Note: the PDK is modified. The flow below ran on ASAP7 with modified .lib files, in which the cells' delays, pin capacitances and power were randomly rescaled. The results are therefore not those of the original ASAP7. The other PDK files (.lef, .gds, wire RC) are unchanged.

`src/rtl/mem_pkg.sv`:
```
`default_nettype none
// ============================================================================
//  Module      : mem_pkg
//  Description : Shared sizes and burst-reader state type for mem_sync users.
//  Revision    : 1.0 - initial release
// ============================================================================
package mem_pkg;

    localparam int ADDR_W    = 8;
    localparam int DATA_W    = 16;
    localparam int MEM_DEPTH = 256;

    typedef enum logic [1:0] {
        ST_IDLE  = 2'd0,
        ST_RUN   = 2'd1,
        ST_DRAIN = 2'd2
    } state_t;

endpackage
`default_nettype wire

```
`src/rtl/mem_burst_rd_skid.sv`:
```
`default_nettype none
// ============================================================================
//  Module      : mem_burst_rd_skid
//  Description : Two-entry output buffer carrying read data plus a last flag.
//  Revision    : 1.0 - initial release
// ============================================================================
module mem_burst_rd_skid #(
    parameter int DATA_W = 16
) (
    input  logic              clk,
    input  logic              rst_n,
    input  logic              i_push,
    input  logic [DATA_W-1:0] i_push_data,
    input  logic              i_push_last,
    input  logic              i_pop,
    output logic [1:0]        o_count,
    output logic              o_valid,
    output logic [DATA_W-1:0] o_head_data,
    output logic              o_head_last
);

    logic [DATA_W-1:0] r_data [2];
    logic [1:0]        r_last;
    logic              r_wp;
    logic              r_rp;
    logic [1:0]        r_count;
    logic              w_pop;

    assign w_pop = i_pop && (r_count != 2'd0);

    always_ff @(posedge clk or negedge rst_n) begin
        if (!rst_n) begin
            r_data[0] <= '0;
            r_data[1] <= '0;
            r_last    <= 2'b00;
            r_wp      <= 1'b0;
            r_rp      <= 1'b0;
            r_count   <= 2'd0;
        end else begin
            if (i_push) begin
                r_data[r_wp] <= i_push_data;
                r_last[r_wp] <= i_push_last;
                r_wp         <= ~r_wp;
            end
            if (w_pop) begin
                r_rp <= ~r_rp;
            end
            case ({i_push, w_pop})
                2'b10:   r_count <= r_count + 2'd1;
                2'b01:   r_count <= r_count - 2'd1;
                default: r_count <= r_count;
            endcase
        end
    end

    // Head only moves on a pop, so data holds steady while stalled.
    assign o_count     = r_count;
    assign o_valid     = (r_count != 2'd0);
    assign o_head_data = r_data[r_rp];
    assign o_head_last = r_last[r_rp];

endmodule
`default_nettype wire

```
`src/rtl/mem_burst_rd.sv`:
```
`default_nettype none
// ============================================================================
//  Module      : mem_burst_rd
//  Description : Burst reader streaming words from a synchronous memory.
//                Define MEM_BURST_RD_WRAP_EN to let bursts wrap past the top
//                address; otherwise such requests are rejected with err.
//  Revision    : 1.0 - initial release
// ============================================================================
module mem_burst_rd #(
    parameter int ADDR_W = mem_pkg::ADDR_W,
    parameter int DATA_W = mem_pkg::DATA_W
) (
    input  logic              clk,
    input  logic              rst_n,
    input  logic              start,
    input  logic [ADDR_W-1:0] start_addr,
    input  logic [ADDR_W:0]   len,
    output logic              busy,
    output logic              done,
    output logic              err,
    output logic [ADDR_W-1:0] mem_addr,
    output logic              mem_wen,
    output logic [DATA_W-1:0] mem_wd,
    input  logic [DATA_W-1:0] mem_rd,
    output logic [DATA_W-1:0] out_data,
    output logic              out_valid,
    input  logic              out_ready,
    output logic              out_last
);

    import mem_pkg::*;

    localparam logic [ADDR_W:0]   c_len_one  = {{ADDR_W{1'b0}}, 1'b1};
    localparam logic [ADDR_W-1:0] c_addr_one = {{(ADDR_W-1){1'b0}}, 1'b1};

    state_t            r_state;
    state_t            w_next;
    logic [ADDR_W-1:0] r_addr;
    logic [ADDR_W-1:0] r_hold;
    logic [ADDR_W:0]   r_rem;
    logic              r_inflight;
    logic              r_inflight_last;
    logic              r_done;

    logic              w_req;
    logic              w_req_zero;
    logic              w_over;
    logic              w_accept;
    logic              w_issue;
    logic              w_pop;
    logic              w_final_pop;
    logic [2:0]        w_load;
    logic [1:0]        w_count;
    logic              w_valid;
    logic              w_head_last;
    logic [DATA_W-1:0] w_head_data;

    assign w_req      = (r_state == ST_IDLE) && start;
    assign w_req_zero = w_req && (len == '0);

`ifdef MEM_BURST_RD_WRAP_EN
    assign w_over = 1'b0;
    assign err    = 1'b0;
`else
    localparam logic [ADDR_W+1:0] c_span = {2'b01, {ADDR_W{1'b0}}};

    logic [ADDR_W+1:0] w_end;
    logic              r_err;

    assign w_end  = {2'b00, start_addr} + {1'b0, len};
    assign w_over = (w_end > c_span);

    always_ff @(posedge clk or negedge rst_n) begin
        if (!rst_n) begin
            r_err <= 1'b0;
        end else begin
            r_err <= w_req && !w_req_zero && w_over;
        end
    end

    assign err = r_err;
`endif

    assign w_accept    = w_req && !w_req_zero && !w_over;
    assign w_pop       = w_valid && out_ready;
    assign w_final_pop = w_pop && w_head_last;

    // Words held or still coming back from memory; a pop this cycle frees a slot.
    assign w_load = {1'b0, w_count} + {2'b00, r_inflight};

    always_ff @(posedge clk or negedge rst_n) begin
        if (!rst_n) begin
            r_state <= ST_IDLE;
        end else begin
            r_state <= w_next;
        end
    end

    always_comb begin
        w_next = r_state;
        case (r_state)
            ST_IDLE: begin
                if (w_accept) begin
                    w_next = ST_RUN;
                end
            end
            ST_RUN: begin
                if (w_issue && (r_rem == c_len_one)) begin
                    w_next = ST_DRAIN;
                end
            end
            ST_DRAIN: begin
                if (w_final_pop) begin
                    w_next = ST_IDLE;
                end
            end
            default: w_next = ST_IDLE;
        endcase
    end

    always_comb begin
        busy    = (r_state != ST_IDLE);
        w_issue = 1'b0;
        if (r_state == ST_RUN) begin
            w_issue = (w_load < (3'd2 + {2'b00, w_pop}));
        end
        mem_addr = w_issue ? r_addr : r_hold;
    end

    always_ff @(posedge clk or negedge rst_n) begin
        if (!rst_n) begin
            r_addr          <= '0;
            r_hold          <= '0;
            r_rem           <= '0;
            r_inflight      <= 1'b0;
            r_inflight_last <= 1'b0;
            r_done          <= 1'b0;
        end else begin
            r_done          <= w_req_zero || ((r_state == ST_DRAIN) && w_final_pop);
            r_inflight      <= w_issue;
            r_inflight_last <= w_issue && (r_rem == c_len_one);
            if (w_accept) begin
                r_addr <= start_addr;
                r_rem  <= len;
            end else if (w_issue) begin
                r_addr <= r_addr + c_addr_one;
                r_rem  <= r_rem - c_len_one;
                r_hold <= r_addr;
            end
        end
    end

    mem_burst_rd_skid #(
        .DATA_W (DATA_W)
    ) u_skid (
        .clk         (clk),
        .rst_n       (rst_n),
        .i_push      (r_inflight),
        .i_push_data (mem_rd),
        .i_push_last (r_inflight_last),
        .i_pop       (w_pop),
        .o_count     (w_count),
        .o_valid     (w_valid),
        .o_head_data (w_head_data),
        .o_head_last (w_head_last)
    );

    assign done      = r_done;
    assign mem_wen   = 1'b0;
    assign mem_wd    = '0;
    assign out_valid = w_valid;
    assign out_data  = w_head_data;
    assign out_last  = w_valid && w_head_last;

endmodule
`default_nettype wire

```
`config.mk`:
```
export PLATFORM = asap7
export DESIGN_NAME = mem_burst_rd
export DESIGN_NICKNAME = d
export VERILOG_FILES = /design/src/rtl/mem_pkg.sv /design/src/rtl/mem_burst_rd_skid.sv /design/src/rtl/mem_burst_rd.sv
export SDC_FILE = /design/constraint.sdc
export NUM_CORES = 1
export LEC_CHECK = 0
export BC_NLDM_LIB_FILES = /design/modified/asap7sc7p5t_AO_RVT_FF_nldm_211120.lib /design/modified/asap7sc7p5t_INVBUF_RVT_FF_nldm_220122.lib /design/modified/asap7sc7p5t_OA_RVT_FF_nldm_211120.lib /design/modified/asap7sc7p5t_SIMPLE_RVT_FF_nldm_211120.lib /design/modified/asap7sc7p5t_SEQ_RVT_FF_nldm_220123.lib
export BUFFER_PORTS_ARGS = -buffer_cell BUFx2_ASAP7_75t_R
export CAP_MARGIN = 20
export CORE_ASPECT_RATIO = 1.5
export CORE_MARGIN = 1
export CORE_UTILIZATION = 30
export CORNER = BC
export CTS_BUF_LIST = BUFx16f_ASAP7_75t_R
export DETAILED_ROUTE_END_ITERATION = 8
export GPL_TIMING_DRIVEN = 0
export HOLD_SLACK_MARGIN = 8.0
export PLACE_DENSITY_LB_ADDON = 0.3
export SYNTH_ARGS = -nofsm -noshare
export SYNTH_HDL_FRONTEND = slang
export SYNTH_SLANG_ARGS = --single-unit
```
`constraint.sdc`:
```
# times in ps, capacitances in fF
create_clock -name clk -period 248 [get_ports clk]
set_input_delay 49.6 -clock clk [delete_from_list [all_inputs] [get_ports clk]]
set_output_delay 49.6 -clock clk [all_outputs]
set_load 5 [all_outputs]
```
`asap7_excerpts/config.mk`:
```
# From asap7/config.mk (excerpt)
# A value set with ?= is a default, which the design's own settings replace.
export DONT_USE_CELLS          = *x1p*_ASAP7* *xp*_ASAP7*
export DONT_USE_CELLS          += SDF* ICG*
export IO_PLACER_H             ?= M4
export IO_PLACER_V             ?= M5
export MIN_ROUTING_LAYER       ?= M2
export MIN_CLK_ROUTING_LAYER   ?= M4
export MAX_ROUTING_LAYER       ?= M7
```
`asap7_excerpts/tech.lef`:
```
# From asap7/lef/asap7_tech_1x_201209.lef (excerpt)
LAYER M2
  TYPE ROUTING ;
  DIRECTION HORIZONTAL ;
  WIDTH 0.018 ;
  PITCH 0.045 0.036 ;
END M2
LAYER M3
  TYPE ROUTING ;
  DIRECTION VERTICAL ;
  PITCH 0.036 ;
  WIDTH 0.018 ;
END M3
LAYER M4
  TYPE ROUTING ;
  DIRECTION HORIZONTAL ;
  PITCH 0.048 ;
  WIDTH 0.024 ;
END M4
LAYER M5
  TYPE ROUTING ;
  DIRECTION VERTICAL ;
  PITCH 0.048 ;
  WIDTH 0.024 ;
END M5
LAYER M6
  TYPE ROUTING ;
  DIRECTION HORIZONTAL ;
  PITCH 0.064 ;
  WIDTH 0.032 ;
END M6
LAYER M7
  TYPE ROUTING ;
  DIRECTION VERTICAL ;
  PITCH 0.064 ;
  WIDTH 0.032 ;
  TYPE ROUTING ;
  DIRECTION VERTICAL ;
END M7
# From asap7/lef/asap7sc7p5t_28_R_1x_220121a.lef (excerpt)
SITE asap7sc7p5t
  CLASS CORE ;
  SIZE 0.054 BY 0.270 ;
END asap7sc7p5t
```
`asap7_excerpts/setRC.tcl`:
```
# From asap7/setRC.tcl (excerpt)
# Resistance in kohm and capacitance in fF, per um of wire. Final timing uses extracted values instead.
set_layer_rc -layer M2 -resistance 4.62311E-02 -capacitance 1.84542E-01
set_layer_rc -layer M3 -resistance 3.63251E-02 -capacitance 1.53955E-01
set_layer_rc -layer M4 -resistance 2.03083E-02 -capacitance 1.89434E-01
set_layer_rc -layer M5 -resistance 1.93005E-02 -capacitance 1.71593E-01
set_layer_rc -layer M6 -resistance 1.18619E-02 -capacitance 1.76146E-01
set_layer_rc -layer M7 -resistance 1.25311E-02 -capacitance 1.47030E-01
set_wire_rc -signal -resistance 3.23151E-02 -capacitance 1.73323E-01
set_wire_rc -clock -resistance 5.13971E-02 -capacitance 1.44549E-01
```
`asap7_excerpts/modified/cells.lib`:
```
/* Modified .lib (not the original ASAP7 values) */
/* Excerpt of the modified library that the flow read. Cells: for some kinds of gate, the type with
   the most total area after synthesis of the first run. Some cells of the worst setup path after
   layout of the first run are included. Some of that path's arcs have their delay table, with only
   the index points near the path's slews and loads. Of an arc's conditions, only those that set its
   delay on the path are kept. The other tables are samples, cut to their first index points. All
   files have the units and conditions of the first. Other cells, attributes and tables are omitted.
   */
/* /design/modified/asap7sc7p5t_AO_RVT_FF_nldm_211120.lib (modified) */
library (asap7sc7p5t_AO_RVT_FF_nldm_211120) {
  delay_model : table_lookup;
  capacitive_load_unit (1,ff);
  leakage_power_unit : "1pW";
  time_unit : "1ps";
  voltage_unit : "1V";
  input_threshold_pct_fall : 50;
  input_threshold_pct_rise : 50;
  nom_voltage : 0.77;
  output_threshold_pct_fall : 50;
  output_threshold_pct_rise : 50;
  slew_lower_threshold_pct_fall : 10;
  slew_lower_threshold_pct_rise : 10;
  slew_upper_threshold_pct_fall : 90;
  slew_upper_threshold_pct_rise : 90;
  lu_table_template (delay_template_7x7_x1) {
    variable_1 : input_net_transition;
    variable_2 : total_output_net_capacitance;
  }
  cell (AO21x1_ASAP7_75t_R) {
    area : 0.08748;
    leakage_power () {
      value : 205.858;
    }
    pin (Y) {
      direction : output;
      function : "(A1 * A2) + (B)";
    }
    pin (A1) {
      direction : input;
      capacitance : 0.496006;
    }
    pin (A2) {
      direction : input;
      capacitance : 0.507338;
    }
    pin (B) {
      direction : input;
      capacitance : 0.50757;
    }
  }
  cell (AOI21x1_ASAP7_75t_R) {
    area : 0.11664;
    pin (Y) {
      direction : output;
      function : "(!A1 * !B) + (!A2 * !B)";
      timing () {
        related_pin : "B";
        timing_sense : negative_unate;
        timing_type : combinational;
        when : "(A1 * !A2)";
        cell_rise (delay_template_7x7_x1) {
          index_1 ("10, 20, 40");
          index_2 ("0.72, 1.44");
          values ( \
            "8.50191, 10.3048", \
            "10.7576, 13.0234", \
            "13.7734, 16.7516" \
          );
        }
      }
    }
    pin (A1) {
      direction : input;
      capacitance : 0.991832;
    }
    pin (A2) {
      direction : input;
      capacitance : 0.871816;
    }
    pin (B) {
      direction : input;
      capacitance : 0.993296;
    }
  }
}
/* /design/modified/asap7sc7p5t_INVBUF_RVT_FF_nldm_220122.lib (modified) */
library (asap7sc7p5t_INVBUF_RVT_FF_nldm_211120) {
  lu_table_template (delay_template_7x7_x1) {
    variable_1 : input_net_transition;
    variable_2 : total_output_net_capacitance;
  }
  power_lut_template (power_template_7x7_x1) {
    variable_1 : input_transition_time;
    variable_2 : total_output_net_capacitance;
  }
  cell (BUFx2_ASAP7_75t_R) {
    area : 0.0729;
    leakage_power () {
      value : 151.343;
    }
    pin (Y) {
      direction : output;
      function : "A";
      timing () {
        related_pin : "A";
        timing_sense : positive_unate;
        timing_type : combinational;
        cell_rise (delay_template_7x7_x1) {
          index_1 ("5, 10, 20, 40");
          index_2 ("2.88, 5.76, 11.52");
          values ( \
            "9.99623, 12.703, 17.8246", \
            "11.0101, 13.7184, 18.8391", \
            "12.8041, 15.5056, 20.6256", \
            "15.3014, 18.0119, 23.1807" \
          );
        }
      }
      internal_power () {
        related_pin : "A";
        rise_power (power_template_7x7_x1) {
          index_1 ("5, 10, 20");
          index_2 ("1.44, 2.88, 5.76");
          values ( \
            "0.319936, 0.334536, 0.350033", \
            "0.310359, 0.323073, 0.337825", \
            "0.302229, 0.311111, 0.319013" \
          );
        }
      }
    }
    pin (A) {
      direction : input;
      capacitance : 0.455863;
    }
  }
  cell (INVx1_ASAP7_75t_R) {
    area : 0.04374;
    leakage_power () {
      value : 61.6446;
    }
    pin (Y) {
      direction : output;
      function : "!A";
    }
    pin (A) {
      direction : input;
      capacitance : 0.50595;
    }
  }
  cell (INVx2_ASAP7_75t_R) {
    area : 0.05832;
    pin (Y) {
      direction : output;
      function : "!A";
      timing () {
        related_pin : "A";
        timing_sense : negative_unate;
        timing_type : combinational;
        cell_fall (delay_template_7x7_x1) {
          index_1 ("10, 20, 40");
          index_2 ("2.88, 5.76, 11.52");
          values ( \
            "6.54522, 9.48311, 15.2101", \
            "8.3688, 12.0283, 17.8588", \
            "10.7336, 15.6199, 22.9368" \
          );
        }
      }
    }
    pin (A) {
      direction : input;
      capacitance : 0.977133;
    }
  }
}
/* /design/modified/asap7sc7p5t_OA_RVT_FF_nldm_211120.lib (modified) */
library (asap7sc7p5t_OA_RVT_FF_nldm_211120) {
  lu_table_template (delay_template_7x7_x1) {
    variable_1 : input_net_transition;
    variable_2 : total_output_net_capacitance;
  }
  cell (OA21x2_ASAP7_75t_R) {
    area : 0.10206;
    leakage_power () {
      value : 170.486;
    }
    pin (Y) {
      direction : output;
      function : "(A1 * B) + (A2 * B)";
      timing () {
        related_pin : "A1";
        timing_sense : positive_unate;
        timing_type : combinational;
        cell_rise (delay_template_7x7_x1) {
          index_1 ("5, 10, 20");
          index_2 ("1.44, 2.88");
          values ( \
            "10.8883, 12.65", \
            "11.9057, 13.6678", \
            "13.8563, 15.6003" \
          );
        }
      }
    }
    pin (A1) {
      direction : input;
      capacitance : 0.525603;
    }
    pin (A2) {
      direction : input;
      capacitance : 0.551216;
    }
    pin (B) {
      direction : input;
      capacitance : 0.540873;
    }
  }
}
/* /design/modified/asap7sc7p5t_SIMPLE_RVT_FF_nldm_211120.lib (modified) */
library (asap7sc7p5t_SIMPLE_RVT_FF_nldm_250407) {
  lu_table_template (delay_template_7x7) {
    variable_1 : input_net_transition;
    variable_2 : total_output_net_capacitance;
  }
  power_lut_template (power_template_7x7) {
    variable_1 : input_transition_time;
    variable_2 : total_output_net_capacitance;
  }
  cell (AND2x2_ASAP7_75t_R) {
    area : 0.08748;
    pin (Y) {
      direction : output;
      function : "(A * B)";
      timing () {
        related_pin : "B";
        timing_sense : positive_unate;
        timing_type : combinational;
        cell_fall (delay_template_7x7) {
          index_1 ("10, 20");
          index_2 ("1.44, 2.88");
          values ( \
            "17.7515, 20.309", \
            "21.3973, 23.9374" \
          );
        }
      }
    }
    pin (A) {
      direction : input;
      capacitance : 0.571182;
    }
    pin (B) {
      direction : input;
      capacitance : 0.582781;
    }
  }
  cell (AND3x1_ASAP7_75t_R) {
    area : 0.08748;
    cell_leakage_power : 102.527;
    leakage_power () {
      value : 102.527;
    }
    pin (Y) {
      direction : output;
      function : "(A * B * C)";
    }
    pin (A) {
      direction : input;
      capacitance : 0.659855;
    }
    pin (B) {
      direction : input;
      capacitance : 0.618571;
    }
    pin (C) {
      direction : input;
      capacitance : 0.651871;
    }
  }
  cell (MAJx2_ASAP7_75t_R) {
    area : 0.13122;
    cell_leakage_power : 250.204;
    leakage_power () {
      value : 250.204;
    }
    pin (Y) {
      direction : output;
      function : "(A * B) + (A * C) + (B * C)";
      timing () {
        related_pin : "A";
        timing_sense : positive_unate;
        timing_type : combinational;
        cell_rise (delay_template_7x7) {
          index_1 ("5, 10");
          index_2 ("1.44, 2.88");
          values ( \
            "14.5688, 16.8228", \
            "15.835, 18.0856" \
          );
        }
      }
    }
    pin (A) {
      direction : input;
      capacitance : 0.541273;
    }
    pin (B) {
      direction : input;
      capacitance : 1.02557;
    }
    pin (C) {
      direction : input;
      capacitance : 0.883189;
    }
  }
  cell (NAND2x1_ASAP7_75t_R) {
    area : 0.08748;
    cell_leakage_power : 105.153;
    leakage_power () {
      value : 105.153;
    }
    pin (Y) {
      direction : output;
      function : "(!A) + (!B)";
    }
    pin (A) {
      direction : input;
      capacitance : 0.949502;
    }
    pin (B) {
      direction : input;
      capacitance : 0.950884;
    }
  }
  cell (NAND3x1_ASAP7_75t_R) {
    area : 0.16038;
    pin (Y) {
      direction : output;
      function : "(!A) + (!B) + (!C)";
      timing () {
        related_pin : "C";
        timing_sense : negative_unate;
        timing_type : combinational;
        cell_rise (delay_template_7x7) {
          index_1 ("10, 20");
          index_2 ("0.72, 1.44, 2.88");
          values ( \
            "13.1272, 15.2864, 19.4818", \
            "16.6765, 18.8814, 23.0876" \
          );
        }
      }
    }
    pin (A) {
      direction : input;
      capacitance : 1.2502;
    }
    pin (B) {
      direction : input;
      capacitance : 1.21612;
    }
    pin (C) {
      direction : input;
      capacitance : 1.1734;
    }
  }
  cell (NOR2x1_ASAP7_75t_R) {
    area : 0.08748;
    cell_leakage_power : 85.7823;
    leakage_power () {
      value : 85.7823;
    }
    pin (Y) {
      direction : output;
      function : "(!A * !B)";
      timing () {
        related_pin : "A";
        timing_sense : negative_unate;
        timing_type : combinational;
        cell_rise (delay_template_7x7) {
          index_1 ("5, 10");
          index_2 ("0.72, 1.44, 2.88");
          values ( \
            "7.82545, 10.0042, 14.2655", \
            "9.23107, 11.4793, 15.762" \
          );
        }
      }
      internal_power () {
        related_pin : "B";
        rise_power (power_template_7x7) {
          index_1 ("5, 10, 20");
          index_2 ("0.72, 1.44, 2.88");
          values ( \
            "0.670194, 0.685682, 0.698139", \
            "0.652973, 0.665818, 0.682745", \
            "0.649931, 0.656448, 0.667243" \
          );
        }
      }
    }
    pin (A) {
      direction : input;
      capacitance : 0.936918;
    }
    pin (B) {
      direction : input;
      capacitance : 0.949603;
    }
  }
  cell (OR2x2_ASAP7_75t_R) {
    area : 0.08748;
    pin (Y) {
      direction : output;
      function : "(A) + (B)";
      timing () {
        related_pin : "B";
        timing_sense : positive_unate;
        timing_type : combinational;
        cell_fall (delay_template_7x7) {
          index_1 ("10, 20, 40");
          index_2 ("1.44, 2.88");
          values ( \
            "15.767, 17.9489", \
            "18.463, 20.6327", \
            "22.5667, 24.8155" \
          );
        }
      }
    }
    pin (A) {
      direction : input;
      capacitance : 0.522448;
    }
    pin (B) {
      direction : input;
      capacitance : 0.520558;
    }
  }
  cell (OR4x1_ASAP7_75t_R) {
    area : 0.10206;
    cell_leakage_power : 136.58;
    leakage_power () {
      value : 136.58;
    }
    pin (Y) {
      direction : output;
      function : "(A) + (B) + (C) + (D)";
    }
    pin (A) {
      direction : input;
      capacitance : 0.597806;
    }
    pin (B) {
      direction : input;
      capacitance : 0.558417;
    }
    pin (C) {
      direction : input;
      capacitance : 0.557224;
    }
    pin (D) {
      direction : input;
      capacitance : 0.573703;
    }
  }
  cell (TIEHIx1_ASAP7_75t_R) {
    area : 0.04374;
    cell_leakage_power : 1.34051;
    leakage_power () {
      value : 1.34051;
    }
    pin (H) {
      direction : output;
      function : "1";
    }
  }
  cell (XNOR2x2_ASAP7_75t_R) {
    area : 0.16038;
    cell_leakage_power : 285.575;
    leakage_power () {
      value : 285.575;
    }
    pin (Y) {
      direction : output;
      function : "(A * B) + (!A * !B)";
      timing () {
        related_pin : "A";
        timing_sense : non_unate;
        timing_type : combinational;
        cell_rise (delay_template_7x7) {
          index_1 ("5, 10, 20");
          index_2 ("1.44, 2.88");
          values ( \
            "22.3941, 24.8429", \
            "23.642, 26.0966", \
            "25.8259, 28.2774" \
          );
        }
      }
    }
    pin (A) {
      direction : input;
      capacitance : 0.779213;
    }
    pin (B) {
      direction : input;
      capacitance : 0.730325;
    }
  }
}
/* /design/modified/asap7sc7p5t_SEQ_RVT_FF_nldm_220123.lib (modified) */
library (asap7sc7p5t_SEQ_RVT_FF_nldm_220123) {
  lu_table_template (delay_template_7x7) {
    variable_1 : input_net_transition;
    variable_2 : total_output_net_capacitance;
  }
  power_lut_template (passive_power_template_7x1) {
    variable_1 : input_transition_time;
  }
  cell (DFFASRHQNx1_ASAP7_75t_R) {
    area : 0.37908;
    leakage_power () {
      value : 261.219;
    }
    pin (QN) {
      direction : output;
      function : "IQN";
      timing () {
        related_pin : "CLK";
        timing_sense : non_unate;
        timing_type : rising_edge;
        cell_rise (delay_template_7x7) {
          index_1 ("5, 10");
          index_2 ("0.72, 1.44, 2.88");
          values ( \
            "23.6441, 25.9045, 29.6355", \
            "24.6138, 26.8806, 30.6134" \
          );
        }
      }
    }
    pin (CLK) {
      direction : input;
      capacitance : 0.382396;
      internal_power () {
        when : "(!D * !RESETN * !SETN * !QN)";
        rise_power (passive_power_template_7x1) {
          index_1 ("5, 10, 20");
          values ( \
            "0.40809, 0.402185, 0.396466" \
          );
        }
      }
    }
    pin (D) {
      direction : input;
      capacitance : 0.473806;
    }
    pin (RESETN) {
      direction : input;
      capacitance : 0.610211;
    }
    pin (SETN) {
      direction : input;
      capacitance : 0.88499;
    }
    ff (IQN,IQNN) {
      clear : "!SETN";
      clocked_on : "CLK";
      next_state : "!D";
      preset : "!RESETN";
    }
  }
}
```
(results with the modified .lib)
======== Use of the excerpt's cells after synthesis of the first run ========
instances and area
  cell type                      count  area (um^2)
  DFFASRHQNx1                    69     26.157
  BUFx2                          49     3.572
  NOR2x1                         40     3.499
  XNOR2x2                        21     3.368
  AO21x1                         35     3.062
  AOI21x1                        20     2.333
  NAND2x1                        26     2.274
  OA21x2                         21     2.143
  AND3x1                         21     1.837
  AND2x2                         19     1.662
  INVx1                          28     1.225
  OR4x1                          8      0.816
  OR2x2                          5      0.437
  NAND3x1                        2      0.321
  MAJx2                          2      0.262
  TIEHIx1                        1      0.044
  types not in the excerpt (23)  90     11.154
  all cells                      457    64.167

======== Worst setup path after layout of the first run, arc by arc ========
With extracted wires. A load is pins plus wire; the timer also models wire resistance, so a delay can differ from the table's value at that load.
start of the path
  path kind ............................... input -> output
  input arrival ........................... 49.6 ps
arcs
  cell type  pins     edges         input wire delay (ps)  input slew (ps)  output load (fF)  arc delay (ps)
  BUFx2      A to Y   fall to fall  0.1                    0.3              6.17              11.8
  OR2x2      B to Y   fall to fall  0.6                    12.9             1.04              15.9
  AO22x1     B1 to Y  fall to fall  0.1                    6.2              1.43              19.3
  NAND3x1    C to Y   fall to rise  0.2                    11.0             1.67              16.3
  INVx2      A to Y   rise to fall  0.2                    20.8             5.92              12.1
  BUFx2      A to Y   fall to fall  0.6                    16.5             7.57              16.3
  AND2x2     B to Y   fall to fall  0.5                    15.4             2.11              20.8
  AOI21x1    B to Y   fall to rise  0.1                    10.3             0.92              9.0
  BUFx2      A to Y   rise to rise  0.1                    12.0             5.30              13.3
end of the path
  data arrival time ....................... 187.7 ps
  data required time ...................... 198.4 ps
  setup slack ............................. 10.7 ps

(results with the modified .lib)
==> flow_summary.toml, run 1 <==
[status]
status = "finished clean"

[timing]
finalSetupTns_ps = 0
fin_crit_ps = 237.3
clock.fmax_ghz = 4.214
slew-limit-headroom = 0.5920
fin_ws_ps = 10.69
rsz0062_at_grt = "false"
tightest_slew_ps = 130.6
holdWs_ps = 25.76
hold_viol = 0
drv_slew = 0
fin_crit_sh = 0.9569
clock_skew_ps = 2.691
finalSetupViolations = 0

[logic_synthesis]
ys_warn_count = 1
syn_area_sq_um = 64.17
synth_seq_cells = 69
synth_ff_type = "DFFASRHQNx1"
async_reset_ff_frac = 1.000
syn-instance-count = 457
avgSynthCellArea_sq_um = 0.1404
ys_seq_area_frac = 0.4076
ys_types = 39

[setup_path]
endpoint_kind = "primary output"
crit_buf_inv = 4
path_common_cell = "BUFx2"
reg2reg_from = "r_state[1]"
path_cells = "BUFx2 -> OR2x2 -> AO22x1 -> NAND3x1 -> INVx2 -> BUFx2 -> AND2x2 -> AOI21x1 -> BUFx2"
path_max_fanout = 10
worst_ep_arrival_time_ps = 188
cp-startpoint = "out_ready"
reg2regPathDepth = 11
worstPathRequired_ps = 198
critPathSlowestCell = "AND2x2"
path_depth = 9
slowest_delay_ps = 21
critPathCapture = "mem_addr[7]"
start_kind = "input port"
r2r_end = "r_addr[5]"
crit_type = "in -> out"
reg2reg_slack_ps = 24
crit_family = "buffers and inverters"

[finish]
fin_nets = 645
final_cells = 745
syn_to_final_growth_pct = 23.27
antenna_cells = 0
drive_gt1_frac = 0.3801
finish.utilization = 0.3736
finalInstanceArea_sq_um = 79.10

[grt]
grt_pass1_vias = 4330
grt_pass1_wl_mm = 2.066
grt_max_degree = 70
grt_usage = 0.05802
overflow = 0

[place]
dp_slack_ps = -4.937
portBuffers = 56
dpl_cell_area_sq_um = 75.77
placed_cells = 729
gp_congestion = 0.5296
dp_hpwl_um = 999.7

[cts]
cts.sinks = 69
hold_buffers = 0
clk_latency_ps = 24
clk_pin_slew_worst_paths_ps = 5
clk_path_buf_depth = 2
root_buffer = "BUFx16f"
cts_tree = "built"
numCtsBuffers = 9
htreeDepth = 3

[floorplanning]
io_pins = 83
die_h_um = 19.91
dieWidth_um = 13.94
fp.dieArea_sq_um = 277.6
core_sq_um = 211.7
initial_core_util = 0.3031
core.rowCount = 66

[routing]
via_count = 4422
drt-initial-drc-count = 116
firstDrtPassIters = 3
drcViolationCount = 0
viasPerCell = 5.936
final_antenna_net_count = 0
postRouteWirelength_mm = 1.271
wl_per_cell_um = 1.706

[power_and_ir_drop]
p_total_mw = 3.681
p_leak_nw = 69.71
ir_drop_v = 0.008766
p_per_area_nw_per_um2 = 46540

[job]
drv_cap = 0

[hold_path]
min_path_type = "reg -> reg"
hp-start = "r_inflight_last"
## worst min path at each step
stage | endpoint | cells past startpoint
final | u_skid.r_last[0] | 1
after CTS | u_skid.r_last[0] | 1
after global placement | r_hold[2] | 1
after global routing | u_skid.r_last[0] | 1
after floorplan | u_skid.r_last[0] | 1
after detailed placement | r_hold[0] | 1
## routing by layer
| metal | share of wire | wire length, um | vias to the layer above | GRT usage |
|---|---|---|---|---|
| M1 | - | - | 1726 | - |
| M2 | 0.36 | 453 | 2448 | 0.1140 |
| M3 | 0.54 | 684 | 202 | 0.1292 |
| M4 | 0.065 | 83 | 46 | 0.01646 |
| M5 | 0.039 | 50 | 0 | 0.02094 |
| M6 | 0 | 0 | 0 | 0 |
| M7 | 0 | 0 | - | 0 |
## repair_timing
item / 4_1_cts / 5_1_grt
setup buffers: 0 / 0
resized for setup: 0 / 1
endpoints found under the setup margin: 0 / 8
## state kept, by name (all words and copies together) (netlist names), 2 cells and up
| name | flops |
|---|---|
| r_addr | 8 |
| r_hold | 8 |
| r_state | 2 |
| u_skid.o_count | 2 |
| r_rem | 9 |
| u_skid.r_last | 2 |
| u_skid.r_data | 32 |
## cell usage in the layout (no fill, tap or decap), drive strengths merged, types with 5 or more instances in the layout
master,count
BUF,134
DFFASRHQN,69
TIEHI,69
NOR2,40
AO21,35
INV,35
NAND2,26
XNOR2,22
OA21,21
AND3,21
AOI21,20
AND2,19
AO32,17
TIELO,17
XOR2,13
OR4,10
AND4,7
OR3,6
OR2,5
## layout make-up
cell class,instances,area [sq um]
Sequential cell,69,26.16
Buffer,69,5.497
Clock inverter,7,0.4228
Timing Repair Buffer,56,4.082
Tap cell,132,3.849
Tie cell,86,3.762
Fill cell,1058,132.6
Multi-Input combinational cell,289,31.20
Inverter,28,1.239
Clock buffer,9,2.887
## where the power goes
group / switching (mW) / internal [mW] / leakage, nW
clock: 0.150 / 0.484 / 5.57
sequential: 0.147 / 0.884 / 10.9
combinational: 0.810 / 1.21 / 53.2
## cell usage after synthesis, types with 5 or more instances
| master | instances | area [sq um] |
|---|---|---|
| AO21x1 | 35 | 3.062 |
| BUFx2 | 49 | 3.572 |
| NAND2x1 | 26 | 2.274 |
| DFFASRHQNx1 | 69 | 26.16 |
| XNOR2x2 | 21 | 3.368 |
| OA21x2 | 21 | 2.143 |
| AO32x1 | 17 | 1.983 |
| OR2x2 | 5 | 0.4374 |
| AND3x1 | 21 | 1.837 |
| XOR2x2 | 11 | 1.764 |
| AND4x1 | 6 | 0.6124 |
| BUFx3 | 17 | 1.487 |
| AOI21x1 | 20 | 2.333 |
| AND2x2 | 19 | 1.662 |
| NOR2x1 | 40 | 3.499 |
| OR4x1 | 8 | 0.8165 |
| INVx1 | 28 | 1.225 |
## logic make-up (layout without fill, tap and decap cells)
group | after synthesis | count (layout) | share of synthesized area
compound gates | 114 | 114 | 0.1977
xor+xnor | 35 | 35 | 0.08816
fa+ha+maj | 2 | 2 | 0.004090
buf+inv | 97 | 169 | 0.1047
flops | 69 | 69 | 0.4076
other cells | 2 | 86 | 0.001363
simple gates | 138 | 138 | 0.1963
Power figures use the tool's default switching activity.
==> run 2: changes to the inputs <==
==> constraint.sdc (replaced) <==
# times in ps, capacitances in fF
create_clock -name clk -period 235 [get_ports clk]
set_input_delay 47 -clock clk [delete_from_list [all_inputs] [get_ports clk]]
set_output_delay 47 -clock clk [all_outputs]
set_load 5 [all_outputs]
(results with the modified .lib)
==> flow_summary.toml, run 2 (synthesis gave the netlist of run 1 again) <==
[cts]
hold_buffers = 0
clk_path_buf_depth = 2
numCtsBuffers = 9
htreeDepth = 3
clk_latency_ps = 23
clk_pin_slew_worst_paths_ps = 5
cts_tree = "built"
root_buffer = "BUFx16f"
cts.sinks = 69

[setup_path]
r2r_end = "r_rem[8]"
start_kind = "input port"
reg2reg_from = "u_skid.o_count[0]"
worstPathRequired_ps = 248
reg2reg_slack_ps = 10
endpoint_kind = "flip-flop"
reg2regPathDepth = 11
crit_type = "in -> reg"
path_max_fanout = 10
worst_ep_arrival_time_ps = 242

[hold_path]
hp-start = "r_inflight_last"
min_path_type = "reg -> reg"
holdPathEnd = "u_skid.r_last[0]"
min_path_cells = 1

[floorplanning]
io_pins = 83
core_sq_um = 211.7
initial_core_util = 0.3031
dieWidth_um = 13.94
core.rowCount = 66
fp.dieArea_sq_um = 277.6
die_h_um = 19.91

[routing]
postRouteWirelength_mm = 1.272
drt-m2-wl_um = 447
drt-initial-drc-count = 86
final_antenna_net_count = 0
wl_per_cell_um = 1.703
drcViolationCount = 0
m3RoutedLength_um = 684
viasPerCell = 5.945
dr_wl_m4_um = 90
via_count = 4441
firstDrtPassIters = 3

[timing]
holdWs_ps = 25.54
fin_crit_ps = 229.3
clock_skew_ps = 2.478
hold_viol = 0
fin_ws_ps = 5.689
drv_slew = 0
clock.fmax_ghz = 4.361
slew-limit-headroom = 0.5989
finalSetupViolations = 0
rsz0062_at_grt = "false"
fin_crit_sh = 0.9758
tightest_slew_ps = 128.3

[power_and_ir_drop]
p_leak_nw = 70.01
ir_drop_v = 0.009228
p_per_area_nw_per_um2 = 49270
seqPwrFrac = 0.279
p_total_mw = 3.906
power_frac_comb = 0.550
p_sw_mw = 1.172
internal-power_mw = 2.735
power_switching_share = 0.2999
pwr-share-clk = 0.172

[finish]
fin_nets = 647
largest_reg_flops = 32
mostFrequentLayoutCell = "BUFx2"
antenna_cells = 0
finalInstanceArea_sq_um = 79.29
syn_to_final_growth_pct = 23.56
drive_gt1_frac = 0.3821
top_register = "u_skid.r_data"
final_cell_mix = "BUFx2 (104), DFFASRHQNx1 (69), TIEHIx1 (69)"
reg_top3 = "u_skid.r_data x32, r_rem x9"

[place]
portBuffers = 56
gp_congestion = 0.5296
dp_slack_ps = -15.34
dp_hpwl_um = 999.7
dpl_cell_area_sq_um = 75.77

[grt]
overflow = 0
grt_pass1_wl_mm = 2.066
grt_max_degree = 70
grt_pass1_vias = 4330
grt_usage = 0.05802

[job]
drv_cap = 0

[status]
status = "finished clean"
[run 2: metal layers]
| metal | share of wire | vias up | global-route usage |
|---|---|---|---|
| M1 | - | 1730 | - |
| M2 | 0.35 | 2458 | 0.1140 |
| M3 | 0.54 | 209 | 0.1292 |
| M4 | 0.071 | 44 | 0.01646 |
| M5 | 0.039 | 0 | 0.02094 |
| M6 | 0 | 0 | 0 |
| M7 | 0 | - | 0 |
[run 2: power groups by stage]
stage	registers, mW	clock network [mW]	logic [mW]
2_1_floorplan	1.07	0	1.79
3_5_place_dp	1.09	0	2.14
5_1_grt	1.10	0.693	2.23
3_3_place_gp	1.09	0	2.12
4_1_cts	1.09	0.677	2.15
6_report	1.09	0.670	2.15
[run 2: worst max-delay path, cell delays in order]
cell	delay, ps
BUFx6f	7
XOR2x1	21
AND4x2	38
OR4x2	16
AND3x1	19
AND4x1	28
MAJx2	25
BUFx6f	11
AO32x1	16
BUFx3	8
[run 2: repair_timing]
action                                  in CTS  in global routing
pin swaps                                    0                  0
setup buffers                                0                  3
endpoints found under the setup margin       8                  8
gates resized for setup                      1                  0
[run 2: through the flow]
step,util,instances,TNS [ps]
after global routing,0.3745,747,0
final,0.3745,747,0
after CTS,0.3736,745,0
after global placement,0.3579,729,-172.1
after floorplan,-,541,0
after detailed placement,0.3579,729,-228.7
[run 2: layout make-up]
cell class / instances / area (sq um)
buffer: 68 / 5.424
inverter: 28 / 1.239
timing repair buffer: 59 / 4.345
sequential: 69 / 26.16
tie: 86 / 3.762
clock inverter: 7 / 0.4228
fill: 1059 / 132.4
clock buffer: 9 / 2.887
multi-input combinational: 289 / 31.20
tap: 132 / 3.849
[run 2: how the worst max path moves through the flow]
| stage | startpoint | end | cells after the start |
|---|---|---|---|
| floorplan | start_addr[3] | r_addr[5] | 10 |
| global route | u_skid.o_count[0] | mem_addr[6] | 8 |
| global placement | len[5] | r_addr[5] | 10 |
| CTS | out_ready | mem_addr[7] | 9 |
| detailed placement | len[5] | r_addr[5] | 10 |
| finish | len[3] | r_rem[4] | 10 |
